File: config.mk
export PLATFORM = ihp-sg13g2
export DESIGN_NAME = simt_branch_unit
export DESIGN_NICKNAME = d
export VERILOG_FILES = /design/src/rtl/simt_branch_unit.sv
export SDC_FILE = /design/constraint.sdc
export NUM_CORES = 1
export LEC_CHECK = 0
export BUFFER_PORTS_ARGS = -buffer_cell sg13g2_buf_2
export CAP_MARGIN = 30
export CORE_MARGIN = 22
export CORE_UTILIZATION = 64
export CTS_CLUSTER_SIZE = 8
export DETAILED_ROUTE_END_ITERATION = 10
export PLACE_DENSITY = 0.92
export SLEW_MARGIN = 20
export SYNTH_ARGS = -nofsm -noshare
export SYNTH_HDL_FRONTEND = slang
export SYNTH_SLANG_ARGS = --single-unit
File: constraint.sdc
create_clock -name clk -period 4.55 [get_ports clk]
set_input_delay 0.455 -clock clk [delete_from_list [all_inputs] [get_ports clk]]
set_output_delay 0.455 -clock clk [all_outputs]
set_load 0.05 [all_outputs]
File: src/rtl/simt_branch_unit.sv
// Per-warp branch resolution: picks the next fetch PC and lane mask, splitting divergent
// warps onto a reconvergence stack and popping entries as their reconvergence PC is reached.
`timescale 1ns/1ps
module simt_branch_unit #(
   parameter int THREADS     = 4,
   parameter int ADDR_WIDTH  = 8,
   parameter int STACK_DEPTH = 4
) (
   input  logic                               clk,
   input  logic                               reset,
   input  logic                               valid,
   output logic                               ready,
   input  logic                               is_branch,
   input  logic                               is_jump,
   input  logic [ADDR_WIDTH-1:0]              pc,
   input  logic [ADDR_WIDTH-1:0]              target,
   input  logic [ADDR_WIDTH-1:0]              reconv_pc,
   input  logic [THREADS-1:0]                 cond,
   output logic [ADDR_WIDTH-1:0]              next_pc,
   output logic [THREADS-1:0]                 active_mask,
   output logic                               done,
   output logic [$clog2(STACK_DEPTH+1)-1:0]   depth,
   output logic                               overflow
);
   localparam int DW    = $clog2(STACK_DEPTH + 1);
   localparam int IW    = (STACK_DEPTH > 1) ? $clog2(STACK_DEPTH) : 1;
   localparam int SLOTS = 1 << IW;

   localparam logic [1:0] IDLE  = 2'd0;
   localparam logic [1:0] EVAL  = 2'd1;
   localparam logic [1:0] CHECK = 2'd2;

   logic [1:0]            state;
   logic                  br_r;
   logic                  jp_r;
   logic [ADDR_WIDTH-1:0] pc_r;
   logic [ADDR_WIDTH-1:0] tgt_r;
   logic [ADDR_WIDTH-1:0] rpc_r;
   logic [THREADS-1:0]    cond_r;
   logic [ADDR_WIDTH-1:0] cand_pc;
   logic [THREADS-1:0]    cand_mask;

   logic [ADDR_WIDTH-1:0] stk_rpc  [SLOTS];
   logic [ADDR_WIDTH-1:0] stk_pc   [SLOTS];
   logic [THREADS-1:0]    stk_mask [SLOTS];

   logic [THREADS-1:0]    taken;
   logic [ADDR_WIDTH-1:0] seq_pc;
   logic                  divergent;
   logic                  room;
   logic                  pop_hit;
   logic [IW-1:0]         push_ix;
   logic [IW-1:0]         top_ix;
   logic [ADDR_WIDTH-1:0] eval_pc;
   logic [THREADS-1:0]    eval_mask;

   assign ready     = (state == IDLE);
   assign taken     = cond_r & active_mask;
   assign seq_pc    = pc_r + ADDR_WIDTH'(1);
   assign divergent = br_r && (taken != '0) && (taken != active_mask);
   assign room      = (int'(depth) + 2) <= STACK_DEPTH;
   assign push_ix   = IW'(depth);
   assign top_ix    = IW'(depth - DW'(1));
   assign pop_hit   = (depth != '0) && (cand_pc == stk_rpc[top_ix]);

   // Divergence without room keeps the whole warp together on the taken path.
   always_comb begin
      eval_pc   = seq_pc;
      eval_mask = active_mask;
      if (br_r) begin
         if (taken != '0) begin
            eval_pc = tgt_r;
            if (divergent && room)
               eval_mask = taken;
         end
      end else if (jp_r) begin
         eval_pc = tgt_r;
      end
   end

   always_ff @(posedge clk) begin
      if (reset) begin
         state       <= IDLE;
         next_pc     <= '0;
         active_mask <= '1;
         done        <= 1'b0;
         depth       <= '0;
         overflow    <= 1'b0;
      end else begin
         done <= 1'b0;
         case (state)
            IDLE:
               if (valid)
                  state <= EVAL;
            EVAL: begin
               state <= CHECK;
               if (divergent) begin
                  if (room)
                     depth <= depth + DW'(2);
                  else
                     overflow <= 1'b1;
               end
            end
            CHECK:
               if (pop_hit) begin
                  depth <= depth - DW'(1);
               end else begin
                  next_pc     <= cand_pc;
                  active_mask <= cand_mask;
                  done        <= 1'b1;
                  state       <= IDLE;
               end
            default:
               state <= IDLE;
         endcase
      end
   end

   // Operand latch, candidate and stack storage carry no reset.
   always_ff @(posedge clk) begin
      if (state == IDLE && valid) begin
         br_r   <= is_branch;
         jp_r   <= is_jump;
         pc_r   <= pc;
         tgt_r  <= target;
         rpc_r  <= reconv_pc;
         cond_r <= cond;
      end
      if (state == EVAL) begin
         cand_pc   <= eval_pc;
         cand_mask <= eval_mask;
         if (divergent && room) begin
            stk_rpc[push_ix]             <= rpc_r;
            stk_pc[push_ix]              <= rpc_r;
            stk_mask[push_ix]            <= active_mask;
            stk_rpc[push_ix + IW'(1)]    <= rpc_r;
            stk_pc[push_ix + IW'(1)]     <= seq_pc;
            stk_mask[push_ix + IW'(1)]   <= active_mask & ~taken;
         end
      end
      if (state == CHECK && pop_hit) begin
         cand_pc   <= stk_pc[top_ix];
         cand_mask <= stk_mask[top_ix];
      end
   end
endmodule

File: ihp-sg13g2_excerpts/config.mk
# Excerpt of ihp-sg13g2/config.mk
# A value set with ?= is a default, which the design's own settings replace.
export DONT_USE_CELLS += \
sg13g2_lgcp_1 \
sg13g2_sighold \
sg13g2_slgcp_1 \
sg13g2_dfrbp_2
export MIN_ROUTING_LAYER    ?= Metal2
export MAX_ROUTING_LAYER    ?= Metal5
File: ihp-sg13g2_excerpts/tech.lef
# Excerpt of ihp-sg13g2/lef/sg13g2_tech.lef
LAYER Metal1
  TYPE ROUTING ;
  DIRECTION HORIZONTAL ;
  PITCH 0.42 ;
  WIDTH 0.16 ;
END Metal1
LAYER Metal2
  TYPE ROUTING ;
  DIRECTION VERTICAL ;
  PITCH 0.48 ;
  WIDTH 0.20 ;
END Metal2
LAYER Metal3
  TYPE ROUTING ;
  DIRECTION HORIZONTAL ;
  PITCH 0.42 ;
  WIDTH 0.20 ;
END Metal3
LAYER Metal4
  TYPE ROUTING ;
  DIRECTION VERTICAL ;
  PITCH 0.48 ;
  WIDTH 0.20 ;
END Metal4
LAYER Metal5
  TYPE ROUTING ;
  DIRECTION HORIZONTAL ;
  PITCH 0.42 ;
  WIDTH 0.20 ;
END Metal5
# Excerpt of ihp-sg13g2/lef/sg13g2_stdcell.lef
SITE CoreSite
  CLASS CORE ;
  SIZE 0.48 BY 3.78 ;
END CoreSite
File: ihp-sg13g2_excerpts/setRC.tcl
# Excerpt of ihp-sg13g2/setRC.tcl
# kohm/um and pF/um, for estimates until the routed wires are extracted.
set_layer_rc -layer Metal2 -resistance 2.53519E-03 -capacitance 1.69121E-04
set_layer_rc -layer Metal3 -resistance 1.54329E-03 -capacitance 1.82832E-04
set_layer_rc -layer Metal4 -resistance 6.31424E-04 -capacitance 1.66454E-04
set_layer_rc -layer Metal5 -resistance 6.84051E-04 -capacitance 8.57431E-05
set_wire_rc -signal -resistance 2.07259E-03 -capacitance 1.73072E-04
set_wire_rc -clock -resistance 2.48603E-03 -capacitance 1.44812E-04
File: ihp-sg13g2_excerpts/cells.lib
/* Parts of the Liberty data used for synthesis and timing (excerpt, values as in the source). It
   holds, for a selection of cell families, the type with the most instances after synthesis. Some
   cells of the worst setup path after layout are included. Delay tables are given for some arcs of
   that path. Where several tables fit an arc's edges, the slowest sets its delay; tables that set
   no delay on this path are left out. Other cells, attributes and tables are omitted. */
/* ihp-sg13g2/lib/sg13g2_stdcell_typ_1p20V_25C.lib */
library (sg13g2_stdcell_typ_1p20V_25C) {
  delay_model : table_lookup;
  capacitive_load_unit (1,pf);
  leakage_power_unit : "1pW";
  time_unit : "1ns";
  voltage_unit : "1V";
  nom_temperature : 25;
  nom_voltage : 1.2;
  operating_conditions (sg13g2_stdcell_typ_1p20V_25C) {
    process : 1;
    temperature : 25;
    voltage : 1.2;
  }
  lu_table_template (TIMING_DELAY_7x7ds1) {
    variable_1 : input_net_transition;
    variable_2 : total_output_net_capacitance;
  }
  cell (sg13g2_dfrbpq_1) {
    area : 48.9888;
    cell_leakage_power : 510.516;
    pin (Q) {
      direction : "output";
      function : "IQ";
      timing () {
        related_pin : "CLK";
        timing_sense : non_unate;
        timing_type : rising_edge;
        cell_rise (TIMING_DELAY_7x7ds1) {
          index_1 ("0.0186, 0.0966, 0.174, 0.3294, 0.6408, 1.263, 2.5074");
          index_2 ("0.001, 0.0234, 0.039, 0.0648, 0.108, 0.18, 0.3");
          values ( \
            "0.156312, 0.221556, 0.264872, 0.336742, 0.456284, 0.655461, 0.98727", \
            "0.193883, 0.259702, 0.303134, 0.374646, 0.494267, 0.693571, 1.02603", \
            "0.219552, 0.28525, 0.328671, 0.400172, 0.519756, 0.718981, 1.05283", \
            "0.258003, 0.323679, 0.367198, 0.438686, 0.558207, 0.75734, 1.0894", \
            "0.313349, 0.378983, 0.422406, 0.494019, 0.613563, 0.812697, 1.14462", \
            "0.389671, 0.455303, 0.498808, 0.570266, 0.689911, 0.889149, 1.22102", \
            "0.492522, 0.55849, 0.601935, 0.673454, 0.793027, 0.992345, 1.32417" \
          );
        }
      }
    }
    pin (CLK) {
      direction : "input";
      capacitance : 0.00276968;
    }
    pin (D) {
      direction : "input";
      capacitance : 0.00141962;
    }
    pin (RESET_B) {
      direction : "input";
      capacitance : 0.00508666;
    }
    ff (IQ,IQN) {
      clear : "RESET_B'";
      clocked_on : "CLK";
      next_state : "D";
    }
  }
  cell (sg13g2_mux2_1) {
    area : 18.144;
    cell_leakage_power : 246.339;
    pin (X) {
      direction : "output";
      function : "(!S*A0)+(S*A1)";
    }
    pin (A0) {
      direction : "input";
      capacitance : 0.00278055;
    }
    pin (A1) {
      direction : "input";
      capacitance : 0.00288461;
    }
    pin (S) {
      direction : "input";
      capacitance : 0.00505031;
    }
  }
  cell (sg13g2_nand2_1) {
    area : 7.2576;
    cell_leakage_power : 81.2456;
    pin (Y) {
      direction : "output";
      function : "!(A*B)";
    }
    pin (A) {
      direction : "input";
      capacitance : 0.00288593;
    }
    pin (B) {
      direction : "input";
      capacitance : 0.00297812;
    }
  }
  cell (sg13g2_o21ai_1) {
    area : 9.072;
    cell_leakage_power : 126.64;
    pin (Y) {
      direction : "output";
      function : "!((A1+A2)*B1)";
    }
    pin (A1) {
      direction : "input";
      capacitance : 0.00337155;
    }
    pin (A2) {
      direction : "input";
      capacitance : 0.0033406;
    }
    pin (B1) {
      direction : "input";
      capacitance : 0.00320963;
    }
  }
  cell (sg13g2_xor2_1) {
    area : 14.5152;
    pin (X) {
      direction : "output";
      function : "(A^B)";
      timing () {
        related_pin : "B";
        timing_sense : positive_unate;
        timing_type : combinational;
        when : "!A";
        cell_rise (TIMING_DELAY_7x7ds1) {
          index_1 ("0.0186, 0.0966, 0.174, 0.3294, 0.6408, 1.263, 2.5074");
          index_2 ("0.001, 0.0234, 0.039, 0.0648, 0.108, 0.18, 0.3");
          values ( \
            "0.0748588, 0.203347, 0.292217, 0.440351, 0.688996, 1.10486, 1.79748", \
            "0.106176, 0.236836, 0.326459, 0.474968, 0.723575, 1.1395, 1.83238", \
            "0.127468, 0.258204, 0.347816, 0.496313, 0.745252, 1.16054, 1.85355", \
            "0.158904, 0.289961, 0.379787, 0.528071, 0.776976, 1.1926, 1.8856", \
            "0.203132, 0.33678, 0.426962, 0.574869, 0.823816, 1.23898, 1.93141", \
            "0.26273, 0.40308, 0.493507, 0.641577, 0.890709, 1.30495, 1.99694", \
            "0.338786, 0.497061, 0.586137, 0.734581, 0.983348, 1.39776, 2.08997" \
          );
        }
      }
    }
    pin (A) {
      direction : "input";
      capacitance : 0.00574527;
    }
    pin (B) {
      direction : "input";
      capacitance : 0.00513561;
    }
  }
}
# ---- Yosys cells after proc, flatten, opt, wreduce, memory -nomap -nowiden
# Memory sizes are Yosys's and may differ from the RTL's.
# Cells that the tools add are included.
dict set report classes {
  add_sub_neg 5
  mul 0
  div_mod_pow 0
  magnitude_cmp 1
  eq_ne 9
  n_shift 0
  n_mux 21
  n_bitwise 6
  reduce_logical 16
}
# op count
set op_table {}
lappend op_table {{8-bit 2-to-1 mux} 5}
lappend op_table {{4-bit 2-to-1 mux} 5}
lappend op_table {{2-bit inequality test (second input constant)} 5}
lappend op_table {{3-bit 2-to-1 mux} 3}
lappend op_table {{8-bit by 1-bit adder with 8-bit output (second input constant)} 1}
lappend op_table {{4-bit bitwise AND} 2}
lappend op_table {{8-bit equality test} 1}
lappend op_table {{1-bit logical AND} 6}
lappend op_table {{2-bit case mux with 3 select lines} 1}
lappend op_table {{3-bit case mux with 2 select lines} 1}
lappend op_table {{3-bit by 2-bit adder with 4-bit output (second input constant)} 1}
lappend op_table {{4-bit by 3-bit less-or-equal comparator with 1-bit output (second input constant)} 1}
lappend op_table {{1-bit 2-to-1 mux} 4}
lappend op_table {{2-bit 2-to-1 mux} 2}
lappend op_table {{4-bit inequality test} 1}
lappend op_table {{4-bit NOT} 1}
lappend op_table {{2-bit AND reduction} 2}
lappend op_table {{4-bit AND reduction} 1}
lappend op_table {{2-bit nonzero test} 2}
lappend op_table {{4-bit nonzero test} 1}
lappend op_table {{3-bit by 2-bit adder with 3-bit output (second input constant)} 1}
lappend op_table {{1-bit NOT} 3}
lappend op_table {{3-bit AND reduction} 1}
lappend op_table {{3-bit nonzero test} 1}
lappend op_table {{other kinds (6)} 6}
dict set report totals {
  regBits 61
  latchBits 0
  ram_bits 80
  rom_bits 0
  inputBits 33
  output_inout_bits 18
  wordCells 75
  memories 3
}
# name words width rd rd_clocked_by_memory_dff wr line
set mem_list {}
lappend mem_list {stk_pc 4 8 1 0 2 44} ;# logic [ADDR_WIDTH-1:0] stk_pc [SLOTS];
lappend mem_list {stk_rpc 4 8 1 0 2 43} ;# logic [ADDR_WIDTH-1:0] stk_rpc [SLOTS];
lappend mem_list {stk_mask 4 4 1 0 2 45} ;# logic [THREADS-1:0] stk_mask [SLOTS];

# ---- Logic depth before layout (Yosys ltp)
dict set report logic_depth {
  ltp_word 10
  mapped_depth 10
  ltp_nobuf 6
}

# ---- Worst setup path before layout
# No wires, ideal clock.
dict set report synth_path {
  kind {flip-flop to flip-flop}
  startpoint {register depth[1]}
  endpoint {register cand_pc[0]}
  setup_time_ps 121
  arrival_ps 1527
  required_ps 4429
  setup_slack_ps 2902
  stages_incl_launch_ff 10
  path_buffers 3
  period_less_slack_ps 1648
  cell_sequence {dfrbpq_1 buf_16 mux4_1 or2_1 a221oi_1 and3_1 buf_8 buf_16 a221oi_1 or3_1}
}
dict set report synth_between {
  elab_chain_len 6
  elab_cells_between_ends 9
  cone_classes {add/sub (1); eq/ne (1); mux (1); reduce/logical (4); memory (2)}
}
# item line
set synth_rtl {}
lappend synth_rtl {{from (decl)} 22} ;# output logic [$clog2(STACK_DEPTH+1)-1:0] depth,
lappend synth_rtl {{from (signal assigned)} 99} ;# depth <= depth + DW'(2);
lappend synth_rtl {{from (signal assigned)} 106} ;# depth <= depth - DW'(1);
lappend synth_rtl {{3-bit by 1-bit subtractor with 3-bit output} -}
lappend synth_rtl {{memory read 4 x 8 bit} -}
lappend synth_rtl {{8-bit equality test} 64} ;# assign pop_hit = (depth != '0) && (cand_pc == stk_rpc[top_ix]);
lappend synth_rtl {{1-bit logical AND} 64}
lappend synth_rtl {{1-bit logical AND} 141} ;# if (state == CHECK && pop_hit) begin
lappend synth_rtl {{8-bit 2-to-1 mux / 2-bit nonzero test (equally long branches)} -}
lappend synth_rtl {{to (signal assigned)} 130} ;# cand_pc <= eval_pc;
lappend synth_rtl {{to (signal assigned)} 142} ;# cand_pc <= stk_pc[top_ix];
lappend synth_rtl {{to (decl)} 40} ;# logic [ADDR_WIDTH-1:0] cand_pc;
# Parallel ways exist; a longest one is shown, timed or not.
# A chain may end at the register's enable or synchronous reset.

# ---- Use of the excerpt's cells after synthesis
# cell count total_area_um2
set synth_cells_by_type {}
lappend synth_cells_by_type {dfrbpq_1 133 6515.5}
lappend synth_cells_by_type {mux2_1 98 1778.1}
lappend synth_cells_by_type {nand2_1 45 326.6}
lappend synth_cells_by_type {o21ai_1 41 372.0}
lappend synth_cells_by_type {xor2_1 6 87.1}
lappend synth_cells_by_type {{types not in the excerpt (27)} 262 3082.4}
lappend synth_cells_by_type {total 585 12161.7}

# ---- Worst setup path after layout, arc by arc
# Loads are pin plus wire capacitance. Wire resistance can move a delay away from a plain table lookup.
dict set report layout_launch {
  kind {flip-flop to flip-flop}
  launch_clock_arrival_ns 0.4252
}
# cell pins edge_in_out wire_delay_in_ns input_transition_ns fanout load_pF cell_delay_ns t_out_ns
set layout_path_arcs {}
lappend layout_path_arcs {dfrbpq_1 {CLK -> Q} {rise -> rise} 0.0000 0.0343 3 0.0145 0.2032 0.6284}
lappend layout_path_arcs {buf_1 {A -> X} {rise -> rise} 0.0002 0.0674 8 0.0410 0.1851 0.8137}
lappend layout_path_arcs {buf_1 {A -> X} {rise -> rise} 0.0009 0.1722 6 0.0564 0.2616 1.0762}
lappend layout_path_arcs {buf_1 {A -> X} {rise -> rise} 0.0011 0.2341 8 0.0659 0.3008 1.3780}
lappend layout_path_arcs {xor2_1 {B -> X} {rise -> rise} 0.0007 0.2721 1 0.0118 0.2105 1.5892}
lappend layout_path_arcs {nand3_1 {C -> Y} {rise -> fall} 0.0002 0.1370 4 0.0248 0.2456 1.8350}
lappend layout_path_arcs {buf_1 {A -> X} {fall -> fall} 0.0006 0.2508 7 0.0438 0.2240 2.0596}
lappend layout_path_arcs {buf_1 {A -> X} {fall -> fall} 0.0008 0.1419 8 0.0512 0.2159 2.2763}
lappend layout_path_arcs {a22oi_1 {B1 -> Y} {fall -> rise} 0.0004 0.1633 1 0.0057 0.1367 2.4134}
lappend layout_path_arcs {o21ai_1 {B1 -> Y} {rise -> fall} 0.0001 0.1058 1 0.0072 0.0849 2.4984}
dict set report layout_path_end {
  arrival_ns 2.4985
  required_ns 4.8573
  setup_slack_ns 2.3588
}

==> flow_summary_export.csv <==
group,metric,value,unit
place,post_dp_cell_area,13400,sq um
power_and_ir_drop,power_frac_seq,60.4,%
synthesis,yosys.area.top_type_share,53.6,%
sta,rsz0062_at_grt,"no",
power_and_ir_drop,power_switching,0.761,mW
cts,clockBufferDepth,3,
sta,fmax,456,MHz
place,routabilityCongestion,0.505,
cts,cts.sinks,133,
cts,post-cts-setup-buffers,0,
setup_path,end_kind,"register",
synthesis,synth_area_leaders,"dfrbpq_1 (54%), mux2_1 (15%), mux4_1 (4.7%), o21ai_1 (3.1%), nand2_1 (2.7%)",
route,ant_nets,0,
cts,cts.clk_slew.worst_paths,0.04,ns
die,rows,36,
cts,clockRootBuffer,"buf_4",
synthesis,syn_inst,585,
route,vias_per_cell,6.36,
die,core-area,18700,sq um
sta,finalHoldViolCount,0,
run,maxCapViolations,0,
synthesis,synth-seq-cells,133,
sta,min_period_over_period,48.2,%
sta,fanout_violations,1,
global_routing,first_global_vias,5148,
sta,period_needed,2.19,ns
finish,nFillCells,692,
synthesis,synth.avg_cell_area,20.8,sq um
route,finalWirelength,24200,um
setup_path,critPathArrivalTime,2.50,ns
cts,numCtsBuffers,49,
sta,timing.slew.headroom,77.7,%
synthesis,syn_area,12200,sq um
finish,synthToLayoutAreaGrowth,17.2,%
route,post_drt_wl_per_cell,29.6,um
synthesis,synth_flop_cell,"dfrbpq_1",
synthesis,yosysTopAreaCell,"dfrbpq_1",
power_and_ir_drop,total_leakage_power,387,nW
cts,clk_latency,0.44,ns
die,die_x,182,um
route,dr_wl_metal3,10600,um
finish,num-nets-final,849,
finish,diodes,0,
sta,slew_violations,0,
run_status,violations,"max-fanout violations",
power_and_ir_drop,p_int,2.75,mW
sta,setup-tns-final,0,ns
global_routing,grt_pass1_wl,36900,um
global_routing,grt_max_degree,17,
global_routing,antenna_found_initial,0,
setup_path,crit_fanout,8,
synthesis,ys_seq_area_share,53.6,%
power_and_ir_drop,pwr-share-clk,24.7,%
place,dp_hpwl,17000,um
finish,layout-drive-gt1-share,12.3,%
route,first_pass_iters,5,
die,io_pins,51,
die,dieHeight,182,um
route,dr_wl_metal4,1420,um
die,start_util,64.9,%
finish,multi_input_area,4990,sq um
route,highest_layer,"Metal5",
cts,ctsHtreeMaxLevel,5,
sta,finClkSkew,0.0154,ns
route,remaining_drc_errors,0,
setup_path,critPathKind,"reg2reg",
cts,holdBufCountCts,0,
cts,cts_tree,"done",
route,metal2_length,12200,um
worst_hold_path,hold_path.class,"in2reg",
route,num_vias,5208,
die,dieArea,33100,sq um
sta,setup_viol,0,
die,nWellTaps,0,
route,drt_iter0_drc,384,
finish,seqCellArea,6520,sq um
synthesis,yosysUniqueCellTypes,32,
global_routing,grt_usage,9.96,%
run_status,status,"finished with violations",
setup_path,cp.required,4.86,ns
power_and_ir_drop,comb_power_share,14.9,%
power_and_ir_drop,p_sw_share,21.7,%
sta,worst_pin_slew,0.560,ns
power_and_ir_drop,power_density,246,nW/um^2
place,port_buffers,50,
synthesis,yosysWarnings,1,
global_routing,overflow,0,
finish,postLayoutCellArea,14300,sq um
cts,postCtsResizedCells,0,
setup_path,cp-start-kind,"register",
power_and_ir_drop,vdd_drop_max,2.51,mV
[cell usage after synthesis, drive strengths merged (8+ instances only)]
cell type and instances:
nand2b 8, or3 8, xnor2 17, and3 9, or2 16, mux2 98
buf 47, nand3 15, a221oi 10, a21oi 23, dfrbpq 133, nor2 26
mux4 15, nor2b 13, inv 21, o21ai 41, nand2 45
[registers in the layout, indices dropped and copies added (netlist names), 3 cells and up]
name         cells
next_pc          8
rpc_r            8
cand_pc          8
depth            3
tgt_r            8
cand_mask        4
cond_r           4
active_mask      4
pc_r             8
stk_mask        16
stk_rpc         31
stk_pc          25
[worst paths after layout]
| check | slack [ns] | start | cells after the start | end |
|---|---|---|---|---|
| setup / recovery | 2.36 | depth[1]$_SDFFE_PP0P_ | 9 | stk_pc[2][4]$_DFFE_PP_ |
| hold / removal | 0.16 | reset | 2 | state[1]$_SDFFE_PP0P_ |
| setup reg to reg | 2.36 | depth[1]$_SDFFE_PP0P_ | 9 | stk_pc[2][4]$_DFFE_PP_ |
| hold reg to reg | 0.29 | stk_mask[2][3]$_DFFE_PP_ | 2 | stk_mask[2][3]$_DFFE_PP_ |
[through the flow]
stage          total power, mW  cells  utilization (%)  hold WS [ns]  setup slack [ns]
3_5_place_dp              2.62    765             71.3         0.278              2.47
5_1_grt                   3.63    819             76.0         0.131              2.27
6_report                  3.51    819             76.0         0.164              2.36
4_1_cts                   3.50    819             76.0         0.149              2.43
2_1_floorplan             2.47    717                -         0.262              2.90
3_3_place_gp              2.58    765             71.3         0.276              2.57
[layout by cell type, fill, tap and decap left out, drive strengths merged, types with 8 or more instances in the layout]
cell type  netlist  final
buf             47    144
dfrbpq         133    133
tiehi            1    133
mux2            98     98
nand2           45     45
o21ai           41     41
nor2            26     26
inv             21     26
a21oi           23     23
xnor2           17     17
or2             16     16
nand3           15     15
mux4            15     15
nor2b           13     13
a221oi          10     10
and3             9      9
nand2b           8      8
or3              8      8
[cells by family after synthesis]
group / Yosys count / share of synthesized area, %
AND/OR/NAND/NOR: 166 / 12.3
flip-flops: 133 / 53.6
multiplexers: 113 / 19.3
AO/OA/AOI/OAI: 81 / 6.64
buffers and inverters: 68 / 5.34
XOR/XNOR: 23 / 2.75
other: 1 / 0.0597
[critical path: stages (launching register included)]
cell      delay [ns]
dfrbpq_1        0.20
buf_1           0.19
buf_1           0.26
buf_1           0.30
xor2_1          0.21
nand3_1         0.25
buf_1           0.22
buf_1           0.22
a22oi_1         0.14
o21ai_1         0.08
[power groups by stage]
stage	combinational, mW	sequential [mW]	clock [mW]
CTS	0.514	2.12	0.866
global placement	0.467	2.11	0
detailed placement	0.495	2.13	0
floorplan	0.409	2.06	0
global route	0.564	2.14	0.924
finish	0.525	2.12	0.868
[area by class of cell]
cell class / instances / area share (%)
clock buffers: 49 / 6.01
clock inverters: 5 / 0.191
inverters: 21 / 0.840
multi-input cells: 383 / 35.0
flip-flops and latches: 133 / 45.7
tie cells: 133 / 6.77
repair buffers: 95 / 5.47
[per-layer routing]
layer | up-vias | global-route usage, %
Metal1 | 2513 | -
Metal2 | 2435 | 25.4
Metal3 | 252 | 15.2
Metal4 | 8 | 0.572
Metal5 | - | 0
(Power assumes the default switching activity.)
